$ cat src/rtl/pipeline_hazard_ctrl_if.sv
// Hazard-controller bundle: ID/EX hazard inputs, branch and memory status in,
// per-stage load/clear controls and status out.
interface pipeline_hazard_ctrl_if;
  logic [4:0] id_rs;
  logic [4:0] id_rt;
  logic       id_uses_rs;
  logic       id_uses_rt;
  logic       ex_mem_read;
  logic [4:0] ex_dest;
  logic       branch_taken;
  logic       mem_busy;
  logic       pc_ld;
  logic       if_id_ld;
  logic       if_id_clr;
  logic       id_ex_ld;
  logic       id_ex_clr;
  logic       ex_mem_ld;
  logic       mem_wb_ld;
  logic       stall;
  logic       mem_timeout;
  logic [1:0] hz_state;

  modport master (
    output id_rs, id_rt, id_uses_rs, id_uses_rt, ex_mem_read, ex_dest, branch_taken, mem_busy,
    input  pc_ld, if_id_ld, if_id_clr, id_ex_ld, id_ex_clr, ex_mem_ld, mem_wb_ld, stall,
           mem_timeout, hz_state
  );

  modport slave (
    input  id_rs, id_rt, id_uses_rs, id_uses_rt, ex_mem_read, ex_dest, branch_taken, mem_busy,
    output pc_ld, if_id_ld, if_id_clr, id_ex_ld, id_ex_clr, ex_mem_ld, mem_wb_ld, stall,
           mem_timeout, hz_state
  );
endinterface

$ cat src/rtl/pipeline_hazard_ctrl.sv
// Stall/flush sequencer for the 5-stage pipeline: load-use bubbles, memory freeze,
// branch flush and memory watchdog. Define HAZARD_PERF_CNT_EN for performance counters.
module pipeline_hazard_ctrl #(
  parameter int unsigned LOAD_USE_BUBBLES = 1,
  parameter int unsigned FLUSH_ON_BRANCH  = 0,
  parameter int unsigned TIMEOUT          = 256,
  parameter int unsigned TO_W             = 9
) (
  input  logic                  clk,
  input  logic                  reset,
  pipeline_hazard_ctrl_if.slave bus
`ifdef HAZARD_PERF_CNT_EN
  ,
  output logic [31:0]           perf_stall_cycles,
  output logic [31:0]           perf_bubbles,
  output logic [31:0]           perf_flushes
`endif
);

  typedef enum logic [1:0] {
    RUN    = 2'd0,
    BUBBLE = 2'd1,
    FREEZE = 2'd2
  } state_t;

  state_t          state_q, state_d, ret_q, ret_d, eff;
  logic [1:0]      bcnt_q, bcnt_d;
  logic [TO_W-1:0] wd_q;
  logic            to_q;
  logic            hz;
  logic            pc_ld, if_id_ld, if_id_clr, id_ex_ld, id_ex_clr, ex_mem_ld, mem_wb_ld, stall;

  assign hz = bus.ex_mem_read && (bus.ex_dest != 5'd0) &&
              ((bus.id_uses_rs && (bus.id_rs == bus.ex_dest)) ||
               (bus.id_uses_rt && (bus.id_rt == bus.ex_dest)));

  // FREEZE is transparent once memory is ready: behave as the state it interrupted.
  always_comb begin
    case (state_q)
      RUN, BUBBLE: eff = state_q;
      FREEZE:      eff = ret_q;
      default:     eff = RUN;
    endcase
  end

  always_comb begin
    pc_ld     = 1'b1;
    if_id_ld  = 1'b1;
    if_id_clr = 1'b0;
    id_ex_ld  = 1'b1;
    id_ex_clr = 1'b0;
    ex_mem_ld = 1'b1;
    mem_wb_ld = 1'b1;
    stall     = 1'b0;
    state_d   = RUN;
    ret_d     = ret_q;
    bcnt_d    = bcnt_q;
    if (reset) begin
      pc_ld     = 1'b0;
      if_id_ld  = 1'b0;
      id_ex_ld  = 1'b0;
      ex_mem_ld = 1'b0;
      mem_wb_ld = 1'b0;
      if_id_clr = 1'b1;
      id_ex_clr = 1'b1;
    end else if (bus.mem_busy) begin
      pc_ld     = 1'b0;
      if_id_ld  = 1'b0;
      id_ex_ld  = 1'b0;
      ex_mem_ld = 1'b0;
      mem_wb_ld = 1'b0;
      stall     = 1'b1;
      ret_d     = eff;
      state_d   = FREEZE;
    end else if (eff == BUBBLE || hz) begin
      pc_ld     = 1'b0;
      if_id_ld  = 1'b0;
      id_ex_clr = 1'b1;
      stall     = 1'b1;
      if (eff == BUBBLE) begin
        bcnt_d  = bcnt_q - 2'd1;
        state_d = (bcnt_q == 2'd1) ? RUN : BUBBLE;
      end else if (LOAD_USE_BUBBLES > 1) begin
        bcnt_d  = 2'(LOAD_USE_BUBBLES - 1);
        state_d = BUBBLE;
      end
    end else if (bus.branch_taken && (FLUSH_ON_BRANCH != 0)) begin
      if_id_clr = 1'b1;
    end
  end

  always_ff @(posedge clk) begin
    if (reset) begin
      state_q <= RUN;
      ret_q   <= RUN;
      bcnt_q  <= '0;
      wd_q    <= '0;
      to_q    <= 1'b0;
    end else begin
      state_q <= state_d;
      ret_q   <= ret_d;
      bcnt_q  <= bcnt_d;
      if (bus.mem_busy) begin
        if (wd_q != '1) wd_q <= wd_q + TO_W'(1);
        if (wd_q == TO_W'(TIMEOUT - 1)) to_q <= 1'b1;
      end else begin
        wd_q <= '0;
      end
    end
  end

`ifdef HAZARD_PERF_CNT_EN
  always_ff @(posedge clk) begin
    if (reset) begin
      perf_stall_cycles <= '0;
      perf_bubbles      <= '0;
      perf_flushes      <= '0;
    end else begin
      if (stall)     perf_stall_cycles <= perf_stall_cycles + 32'd1;
      if (id_ex_clr) perf_bubbles      <= perf_bubbles + 32'd1;
      if (if_id_clr) perf_flushes      <= perf_flushes + 32'd1;
    end
  end
`endif

  assign bus.pc_ld       = pc_ld;
  assign bus.if_id_ld    = if_id_ld;
  assign bus.if_id_clr   = if_id_clr;
  assign bus.id_ex_ld    = id_ex_ld;
  assign bus.id_ex_clr   = id_ex_clr;
  assign bus.ex_mem_ld   = ex_mem_ld;
  assign bus.mem_wb_ld   = mem_wb_ld;
  assign bus.stall       = stall;
  assign bus.mem_timeout = to_q;
  assign bus.hz_state    = state_q;

endmodule

$ cat src/flat_wrapper.sv
// flat-port wrapper written by rule: the top's interface ports become plain ports
module pipeline_hazard_ctrl_flat 
#(
  parameter int unsigned LOAD_USE_BUBBLES = 1,
  parameter int unsigned FLUSH_ON_BRANCH  = 0,
  parameter int unsigned TIMEOUT          = 256,
  parameter int unsigned TO_W             = 9
)
  (clk, reset, bus_id_rs, bus_id_rt, bus_id_uses_rs, bus_id_uses_rt, bus_ex_mem_read, bus_ex_dest, bus_branch_taken, bus_mem_busy, bus_pc_ld, bus_if_id_ld, bus_if_id_clr, bus_id_ex_ld, bus_id_ex_clr, bus_ex_mem_ld, bus_mem_wb_ld, bus_stall, bus_mem_timeout, bus_hz_state);
  pipeline_hazard_ctrl_if bus_i ();
  input  logic clk;
  input  logic reset;
  input wire logic [$bits(bus_i.id_rs)-1:0] bus_id_rs;
  input wire logic [$bits(bus_i.id_rt)-1:0] bus_id_rt;
  input wire logic [$bits(bus_i.id_uses_rs)-1:0] bus_id_uses_rs;
  input wire logic [$bits(bus_i.id_uses_rt)-1:0] bus_id_uses_rt;
  input wire logic [$bits(bus_i.ex_mem_read)-1:0] bus_ex_mem_read;
  input wire logic [$bits(bus_i.ex_dest)-1:0] bus_ex_dest;
  input wire logic [$bits(bus_i.branch_taken)-1:0] bus_branch_taken;
  input wire logic [$bits(bus_i.mem_busy)-1:0] bus_mem_busy;
  output wire logic [$bits(bus_i.pc_ld)-1:0] bus_pc_ld;
  output wire logic [$bits(bus_i.if_id_ld)-1:0] bus_if_id_ld;
  output wire logic [$bits(bus_i.if_id_clr)-1:0] bus_if_id_clr;
  output wire logic [$bits(bus_i.id_ex_ld)-1:0] bus_id_ex_ld;
  output wire logic [$bits(bus_i.id_ex_clr)-1:0] bus_id_ex_clr;
  output wire logic [$bits(bus_i.ex_mem_ld)-1:0] bus_ex_mem_ld;
  output wire logic [$bits(bus_i.mem_wb_ld)-1:0] bus_mem_wb_ld;
  output wire logic [$bits(bus_i.stall)-1:0] bus_stall;
  output wire logic [$bits(bus_i.mem_timeout)-1:0] bus_mem_timeout;
  output wire logic [$bits(bus_i.hz_state)-1:0] bus_hz_state;
  assign bus_i.id_rs = bus_id_rs;
  assign bus_i.id_rt = bus_id_rt;
  assign bus_i.id_uses_rs = bus_id_uses_rs;
  assign bus_i.id_uses_rt = bus_id_uses_rt;
  assign bus_i.ex_mem_read = bus_ex_mem_read;
  assign bus_i.ex_dest = bus_ex_dest;
  assign bus_i.branch_taken = bus_branch_taken;
  assign bus_i.mem_busy = bus_mem_busy;
  assign bus_pc_ld = bus_i.pc_ld;
  assign bus_if_id_ld = bus_i.if_id_ld;
  assign bus_if_id_clr = bus_i.if_id_clr;
  assign bus_id_ex_ld = bus_i.id_ex_ld;
  assign bus_id_ex_clr = bus_i.id_ex_clr;
  assign bus_ex_mem_ld = bus_i.ex_mem_ld;
  assign bus_mem_wb_ld = bus_i.mem_wb_ld;
  assign bus_stall = bus_i.stall;
  assign bus_mem_timeout = bus_i.mem_timeout;
  assign bus_hz_state = bus_i.hz_state;
  pipeline_hazard_ctrl #(.LOAD_USE_BUBBLES(LOAD_USE_BUBBLES), .FLUSH_ON_BRANCH(FLUSH_ON_BRANCH), .TIMEOUT(TIMEOUT), .TO_W(TO_W)) u_core (.clk(clk), .reset(reset), .bus(bus_i));
endmodule
$ cat config.mk
export PLATFORM = ihp-sg13g2
export DESIGN_NAME = pipeline_hazard_ctrl_flat
export DESIGN_NICKNAME = d
export VERILOG_FILES = /design/src/rtl/pipeline_hazard_ctrl_if.sv /design/src/rtl/pipeline_hazard_ctrl.sv /design/src/flat_wrapper.sv
export SDC_FILE = /design/constraint.sdc
export NUM_CORES = 1
export LEC_CHECK = 0
export ABC_AREA = 0
export ABC_CLOCK_PERIOD_IN_PS = 1200
export BUFFER_PORTS_ARGS = -buffer_cell sg13g2_buf_2
export CAP_MARGIN = 5
export CORE_AREA = 20 20 83 86
export CTS_CLUSTER_SIZE = 6
export DETAILED_ROUTE_END_ITERATION = 16
export DIE_AREA = 0 0 103 106
export PLACE_DENSITY = 0.76
export SETUP_SLACK_MARGIN = 0.05
export SYNTH_ARGS = -nofsm -noshare
export SYNTH_HDL_FRONTEND = slang
export SYNTH_SLANG_ARGS = --single-unit
$ cat constraint.sdc
create_clock -name clk -period 1.2 [get_ports clk]
set_input_delay 0.12 -clock clk [delete_from_list [all_inputs] [get_ports clk]]
set_output_delay 0.12 -clock clk [all_outputs]
set_load 0.01 [all_outputs]
==> impl_metrics.toml, run 1 <==
[outcome]
outcome = "finished, final reports clean"

[sta]
finClkSkew_ps = 3.17
relSlewSlack = 0.919
finalHoldViolCount = 0
setup_violations = 0
final.setup.tns_ps = 0
tightestPinTransition_ps = 202
drv_fanout = 0
rsz0062_at_grt = "yes"
fin_crit_sh = 0.914
max_freq_mhz = 912
maxSlewViolCount = 0
period_needed_ps = 1100

[clock_tree]
cts.sinks = 16
cts_hold_buf = 0
path_clk_slew_ps = 50
insertion_delay_ps = 180
cts_tree = "done"
root_buffer = "buf_2"
htree_levels = 2
clk_path_buf_depth = 2
cts_inserted_buffers = 5

[synth]
synth_common_cells = "dfrbpq_1 (16), nor2_1 (13), xor2_1 (10)"
synth_area_leader_cell = "dfrbpq_1"
syn_area_per_cell_um2 = 16.1
ys_ff_latch = 16
synth_top_area_share = 0.472
yosysMostFrequentCell = "dfrbpq_1"
mappedNetlistArea_um2 = 1660
synth-main-ff-cell = "dfrbpq_1"
postSynthCellCount = 103
synthDistinctLibCells = 26
yosysSeqAreaShare = 0.472
netlist_top_cells_area = "dfrbpq_1 (47%), xor2_1 (8.7%), nor2_1 (5.7%)"
yosys_warnings = 1

[route]
routedWlPerCell_um = 21.7
route.metal3.wl_um = 1550
wl_metal4_um = 0
drt-initial-drc-count = 46
vias = 794
drc = 0
wl_um = 3290
avgViaCountPerCell = 5.22
wl_metal2_um = 1740
final_antenna_net_count = 0
dr.pass1.iters = 2

[place]
place_congestion = 0.597
dpl.hpwl_um = 2670
numPortBuffers = 31

[critical_path]
crit_type = "flop to output port"
worstSetupStartpoint = "u_core.bus.hz_state[0]"
crit_path_end_kind = "output port"
cp_data_required_time_ps = 1080
path_max_fanout = 4
arrival_ps = 980
cp-start-kind = "flop"
rr_startpoint = "u_core.wd_q[2]"

[hold_path]
hold_class = "input port to flop"
worstHoldStart = "reset"

[final_layout]
syn_to_final_growth_pct = 27.5
final_core_util = 0.561
fillCellCount = 223
fin_nets = 176
drive_gt1_frac = 0.316
antennaDiodeCount = 0

[global_routing]
grt_overflow_total = 0
grt_pass1_wl_um = 5010
grt.total_usage = 0.0436
antenna_found_initial = 0
grt_pass1_vias = 807
grt_max_degree = 9

[die]
initial_core_util = 0.440
core_area_um2 = 3770
top_level_ports = 33
die_w_um = 103
tap_cells = 0
dieArea_um2 = 10900
rows = 16
die_h_um = 106

[power]
power.density_nw_per_um2 = 483
power.leakage_nw = 110
vdd_drop_max_v = 0.00695

[job]
cap_violations = 0
==> layout make-up <==
class	count	area (um^2)	area share
multi-input combinational	76	836	0.395
timing repair buffer	36	318	0.150
inverter	3	16.3	0.00771
sequential	16	786	0.371
clock buffer	5	45.4	0.0214
tie	16	116	0.0548
==> flip-flops by register name, summed over array words and instances (netlist names) <==
name                    cells
u_core.bcnt_q               2
u_core.bus.hz_state         2
u_core.bus.mem_timeout      1
u_core.ret_q                2
u_core.wd_q                 9
==> kinds of logic after synthesis <==
family / Yosys count / synth area share
and+or+nand+nor: 46 / 0.260
AOI/OAI and AO/OA: 16 / 0.101
DFF: 16 / 0.472
xor gates and xnor gates: 14 / 0.122
buffers and inverters: 10 / 0.0404
other: 1 / 0.00437
==> report_power, final <==
| group | switching (mW) | internal [mW] |
|---|---|---|
| clock network | 0.115 | 0.0823 |
| logic | 0.0513 | 0.0480 |
| registers | 0.00297 | 0.724 |
==> placed cells by master (no fill, tap or decap), types with 5 or more instances in the layout <==
cell type and n:
dfrbpq_1 15, xor2_1 10, tiehi 16, nor2_1 13, buf_2 36, o21ai_1 5
buf_1 5
==> metrics by stage <==
stage / instance area (um^2) / hold WS, ps / cells / worst slack (ps) / total power [mW]
final: 2120 / 118 / 152 / 104 / 1.02
after CTS: 2070 / 120 / 150 / 62.7 / 1.02
after global placement: 2020 / 269 / 145 / 146 / 0.826
after floorplan: 1770 / 254 / 118 / 255 / 0.785
after global routing: 2120 / 120 / 152 / 46.3 / 1.05
after detailed placement: 2020 / 279 / 145 / 77.9 / 0.829
==> worst paths after layout <==
check,to,slack (ps),depth (start not counted)
setup / recovery,bus_stall,100,6
hold / removal,u_core.bus.mem_timeout,120,2
setup reg to reg,u_core.wd_q[0],170,5
hold reg to reg,u_core.ret_q[1],290,2
==> critical path, cell delays in order, from the launching register on <==
cell      delay (ps)
dfrbpq_1         220
nor2b_2          140
a21oi_2           60
and2_1           100
a21o_1           110
a21oi_1           60
buf_2            100
==> routing by layer <==
metal / global-route usage / share of wire
Metal3: 0.0698 / 0.47
Metal4: 0 / 0
Metal5: 0 / 0
Metal2: 0.111 / 0.53
==> timing repair <==
| action | 4_1_cts | 5_1_grt |
|---|---|---|
| resized for setup | 1 | 5 |
| setup buffers | 0 | 2 |
| pin swaps | 0 | 3 |
| hold endpoints to repair | 0 | 0 |
| endpoints found under the setup margin | 3 | 4 |
No activity file was read; power rests on OpenSTA's default activity.
==> run 2, diff against run 1 <==
--- a/config.mk
+++ b/config.mk
@@ -5,7 +5,7 @@
 export SDC_FILE = /design/constraint.sdc
 export NUM_CORES = 1
 export LEC_CHECK = 0
-export ABC_AREA = 0
+export ABC_AREA = 1
 export ABC_CLOCK_PERIOD_IN_PS = 1200
 export BUFFER_PORTS_ARGS = -buffer_cell sg13g2_buf_2
 export CAP_MARGIN = 5
@@ -13,8 +13,9 @@
 export CTS_CLUSTER_SIZE = 6
 export DETAILED_ROUTE_END_ITERATION = 16
 export DIE_AREA = 0 0 103 106
-export PLACE_DENSITY = 0.76
+export PLACE_DENSITY = 0.77
 export SETUP_SLACK_MARGIN = 0.05
+export SKIP_CTS_REPAIR_TIMING = 1
 export SYNTH_ARGS = -nofsm -noshare
 export SYNTH_HDL_FRONTEND = slang
 export SYNTH_SLANG_ARGS = --single-unit
==> run 2 against run 1 <==
  * Sequential share of layout area fell by 1.7 points
  * Critical path type is now flop to flop
  * Clock-buffer cell count did not move
  * Power is 0.24% lower
  * Critical endpoint is now u_core.wd_q[1]
  * Largest power group unchanged
  * Cell count is 18% higher
  * Clock power fell by 2%
  * Largest cell class unchanged
==> impl_metrics.toml, run 2 <==
[outcome]
outcome = "finished, final reports clean"

[clock_tree]
path_clk_slew_ps = 50
cts_inserted_buffers = 5
insertion_delay_ps = 180
clk_path_buf_depth = 2
cts.sinks = 16
root_buffer = "buf_2"
htree_levels = 2
cts_tree = "done"

[final_layout]
fin_nets = 204
fin_cells = 180
finalInstanceArea_um2 = 2230
drive_gt1_frac = 0.311
largest-register = "u_core.wd_q"
antennaDiodeCount = 0
largest_register_ffs = 9
final_core_util = 0.591
final_cell_mix = "buf_2 (36), nand2_1 (19), inv_1 (18)"
final_common_cell = "buf_2"
register_area_um2 = 791
syn_to_final_growth_pct = 30.6
multi_input_area_um2 = 813
fillCellCount = 217

[sta]
rsz0062_at_grt = "yes"
finalHoldViolCount = 0
max_freq_mhz = 922
relSlewSlack = 0.930
setup_violations = 0
final.setup.tns_ps = 0
maxSlewViolCount = 0
whs_ps = 109
finClkSkew_ps = 2.99
fin_crit_sh = 0.903
period_needed_ps = 1080
tightestPinTransition_ps = 174
setup_ws_ps = 116
drv_fanout = 0

[die]
die_w_um = 103
tap_cells = 0
rows = 16
top_level_ports = 33
dieArea_um2 = 10900
core_area_um2 = 3770
die_h_um = 106
initial_core_util = 0.453

[job]
cap_violations = 0

[critical_path]
cp-start-kind = "flop"
crit_type = "flop to flop"
r2r_end = "u_core.wd_q[1]"
rrSetupSlack_ps = 120
cp_data_required_time_ps = 1250
path_max_fanout = 7
rr_startpoint = "u_core.wd_q[0]"
reg2reg_depth = 8
crit_path_end_kind = "flop"
arrival_ps = 1140

[place]
place_congestion = 0.561
post-place-ws_ps = 103
dp_cells = 166
dpl.hpwl_um = 2720
numPortBuffers = 31
postPlaceCellArea_um2 = 2080

[synth]
yosys_warnings = 1
synth-main-ff-cell = "dfrbpq_1"
syn_area_per_cell_um2 = 13.9
synthDistinctLibCells = 19
synth_common_cells = "nand2_1 (20), inv_1 (19), dfrbpq_1 (16)"
yosysMostFrequentCell = "nand2_1"
synth_area_leader_cell = "dfrbpq_1"
netlist_top_cells_area = "dfrbpq_1 (46%), nand2_1 (8.5%), xnor2_1 (8.5%)"
yosysSeqAreaShare = 0.459
postSynthCellCount = 123
mappedNetlistArea_um2 = 1710
ys_ff_latch = 16
synth_top_area_share = 0.459

[power]
power.leakage_nw = 105
vdd_drop_max_v = 0.00272
power.total_mw = 1.02
power.density_nw_per_um2 = 457

[route]
final_antenna_net_count = 0
routedWlPerCell_um = 18.7
wl_um = 3360
avgViaCountPerCell = 4.89
drc = 0
vias = 880
drt-initial-drc-count = 101
dr.pass1.iters = 4

[hold_path]
hold_class = "input port to flop"
min_to = "u_core.bcnt_q[0]"
worstHoldStart = "reset"
hold_depth = 2

[global_routing]
grt.total_usage = 0.0454
grt_overflow_total = 0
antenna_found_initial = 0
grt_max_degree = 8
grt_pass1_vias = 897
grt_pass1_wl_um = 5260
[run 2: cell types whose count changed after synthesis, sizes merged, moves of 6 or more]
| cell | previous run | this run |
|---|---|---|
| inv | 3 | 20 |
| xor2 | 10 | 3 |
| nand2 | 5 | 24 |
| a21oi | 7 | 13 |
| xnor2 | 4 | 10 |
[run 2: critical path: stages, from the launching register on]
cell	delay [ps]
dfrbpq_2	200
nand2_2	70
nor3_2	130
nand2_2	80
nor2b_2	60
nand2_2	60
nor2b_2	80
nand2_2	170
a21oi_2	100
[run 2: report_power, final]
part | internal (mW) | switching (mW)
Combinational | 0.0465 | 0.0531
Clock | 0.0822 | 0.111
Sequential | 0.725 | 0.00292
Total | 0.854 | 0.167
[run 2: kinds of logic after synthesis]
group                  count (synthesis)  share of synthesized area
other                                  1                    0.00425
AO/OA/AOI/OAI                         18                     0.0955
XOR/XNOR                              13                      0.110
AND/OR/NAND/NOR                       51                      0.249
flip-flops                            16                      0.459
buffers and inverters                 24                     0.0817
[run 2: worst max-delay path by stage]
stage	slack [ps]	endpoint	startpoint
2_1_floorplan	260	u_core.wd_q[0]	u_core.wd_q[0]
3_3_place_gp	180	u_core.wd_q[0]	u_core.wd_q[0]
3_5_place_dp	100	u_core.wd_q[3]	u_core.wd_q[0]
4_1_cts	90	u_core.wd_q[3]	u_core.wd_q[0]
5_1_grt	10	bus_stall	u_core.bus.hz_state[0]
6_report	120	u_core.wd_q[1]	u_core.wd_q[0]
[run 2: layout make-up]
| type | count | share of cell area |
|---|---|---|
| Tie cell | 16 | 0.0520 |
| Sequential cell | 16 | 0.354 |
| Multi-Input combinational cell | 82 | 0.364 |
| Inverter | 20 | 0.0504 |
| Timing Repair Buffer | 41 | 0.159 |
| Clock buffer | 5 | 0.0203 |
[run 2: routing by layer]
metal	wire length, um	track usage
Metal5	0	0
Metal4	134	0
Metal3	1470	0.0688
Metal2	1760	0.120
==> run 3, diff against run 2 <==
--- a/config.mk
+++ b/config.mk
@@ -9,10 +9,10 @@
 export ABC_CLOCK_PERIOD_IN_PS = 1200
 export BUFFER_PORTS_ARGS = -buffer_cell sg13g2_buf_2
 export CAP_MARGIN = 5
-export CORE_AREA = 20 20 83 86
+export CORE_AREA = 18 18 81 84
 export CTS_CLUSTER_SIZE = 6
 export DETAILED_ROUTE_END_ITERATION = 16
-export DIE_AREA = 0 0 103 106
+export DIE_AREA = 0 0 99 102
 export PLACE_DENSITY = 0.77
 export SETUP_SLACK_MARGIN = 0.05
 export SKIP_CTS_REPAIR_TIMING = 1
==> run 3 against run 2 <==
  * Clock-buffer cell count stayed put
  * Highest routed layer unchanged
  * Fmax up 2.0%
  * Utilization fell by 3.8 points
  * Hold slack better by 5.3 ps
  * Worst setup slack gained 21 ps
  * Largest power group unchanged
  * Sequential cell count did not move
==> impl_metrics.toml, run 3 (same netlist as run 2, synthesis figures left out) <==
[die]
tap_cells = 0
die_h_um = 102
core_area_um2 = 4010
rows = 17
initial_core_util = 0.426
dieArea_um2 = 10100
die_w_um = 99
top_level_ports = 33

[power]
swShare = 0.156
power.total_mw = 1.01
p_seq_frac = 0.721
power.density_nw_per_um2 = 456
power.net_switching_mw = 0.158
p_comb_frac = 0.094
clockPowerShare = 0.186
power.leakage_nw = 118
p_int_mw = 0.853
vdd_drop_max_v = 0.00549

[sta]
finClkSkew_ps = 4.88
setup_violations = 0
whs_ps = 114
tightestPinTransition_ps = 186
maxSlewViolCount = 0
rsz0062_at_grt = "yes"
finalHoldViolCount = 0
fin_crit_sh = 0.886
setup_ws_ps = 137
max_freq_mhz = 941
relSlewSlack = 0.926
period_needed_ps = 1060
final.setup.tns_ps = 0
drv_fanout = 0

[final_layout]
drive_gt1_frac = 0.287
fillCellCount = 251
fin_cells = 181
antennaDiodeCount = 0
final_core_util = 0.553
largest-register = "u_core.wd_q"
fin_nets = 205
final_cell_mix = "buf_2 (36), inv_1 (18), nand2_1 (17)"
finalInstanceArea_um2 = 2220
largest_register_ffs = 9
syn_to_final_growth_pct = 29.7
final_common_cell = "buf_2"

[place]
post-place-ws_ps = 134
dp_cells = 166
postPlaceCellArea_um2 = 2080
dpl.hpwl_um = 2500
place_congestion = 0.515
numPortBuffers = 31

[clock_tree]
clk_path_buf_depth = 2
root_buffer = "buf_2"
insertion_delay_ps = 180
cts_inserted_buffers = 5
htree_levels = 2
cts_tree = "done"
cts.sinks = 16
path_clk_slew_ps = 50

[global_routing]
grt_max_degree = 8
antenna_found_initial = 0
grt.total_usage = 0.0450
grt_overflow_total = 0
grt_pass1_wl_um = 5030
grt_pass1_vias = 898

[critical_path]
path_max_fanout = 7
cp-start-kind = "flop"
crit_type = "flop to flop"
rrSetupSlack_ps = 140
cp_data_required_time_ps = 1250
crit_path_end_kind = "flop"
arrival_ps = 1110

[route]
vias = 882
dr.pass1.iters = 4
drt-initial-drc-count = 44
routedWlPerCell_um = 16.7
wl_um = 3030
avgViaCountPerCell = 4.87
final_antenna_net_count = 0
drc = 0

[outcome]
outcome = "finished, final reports clean"

[job]
cap_violations = 0

[hold_path]
hold_class = "input port to flop"
-- run 3: cell type report --
type	count	area [um^2]	area share
clock buffer	5	45.4	0.0205
tie	16	116	0.0524
timing repair buffer	42	361	0.163
inverter	20	112	0.0507
multi-input combinational	82	793	0.358
sequential	16	789	0.356
-- run 3: power by group through the flow --
stage | clock network [mW] | registers [mW] | logic, mW
6_report | 0.187 | 0.728 | 0.0949
5_1_grt | 0.222 | 0.727 | 0.106
4_1_cts | 0.196 | 0.726 | 0.0927
3_5_place_dp | 0 | 0.736 | 0.0924
3_3_place_gp | 0 | 0.736 | 0.0901
2_1_floorplan | 0 | 0.736 | 0.0477
-- run 3: critical path, cell delays in order (launching register included) --
cell and delay (ps):
dfrbpq_1 200, nand2_2 80, nor3_2 120, nand2_2 80, nor2b_2 80, nand2_2 70, nor2b_2 100, nand2_2 130
a21oi_1 90
-- run 3: final timing paths --
path | cells after the start | endpoint | startpoint
hold / removal | 2 | u_core.bcnt_q[0] | reset
setup reg to reg | 8 | u_core.wd_q[0] | u_core.wd_q[1]
hold reg to reg | 2 | u_core.ret_q[1] | u_core.ret_q[1]
setup / recovery | 8 | u_core.wd_q[0] | u_core.wd_q[1]
-- run 3: layer usage --
layer | wire, um | GRT usage
Metal5 | 0 | 0
Metal4 | 52 | 0
Metal3 | 1410 | 0.0743
Metal2 | 1570 | 0.109
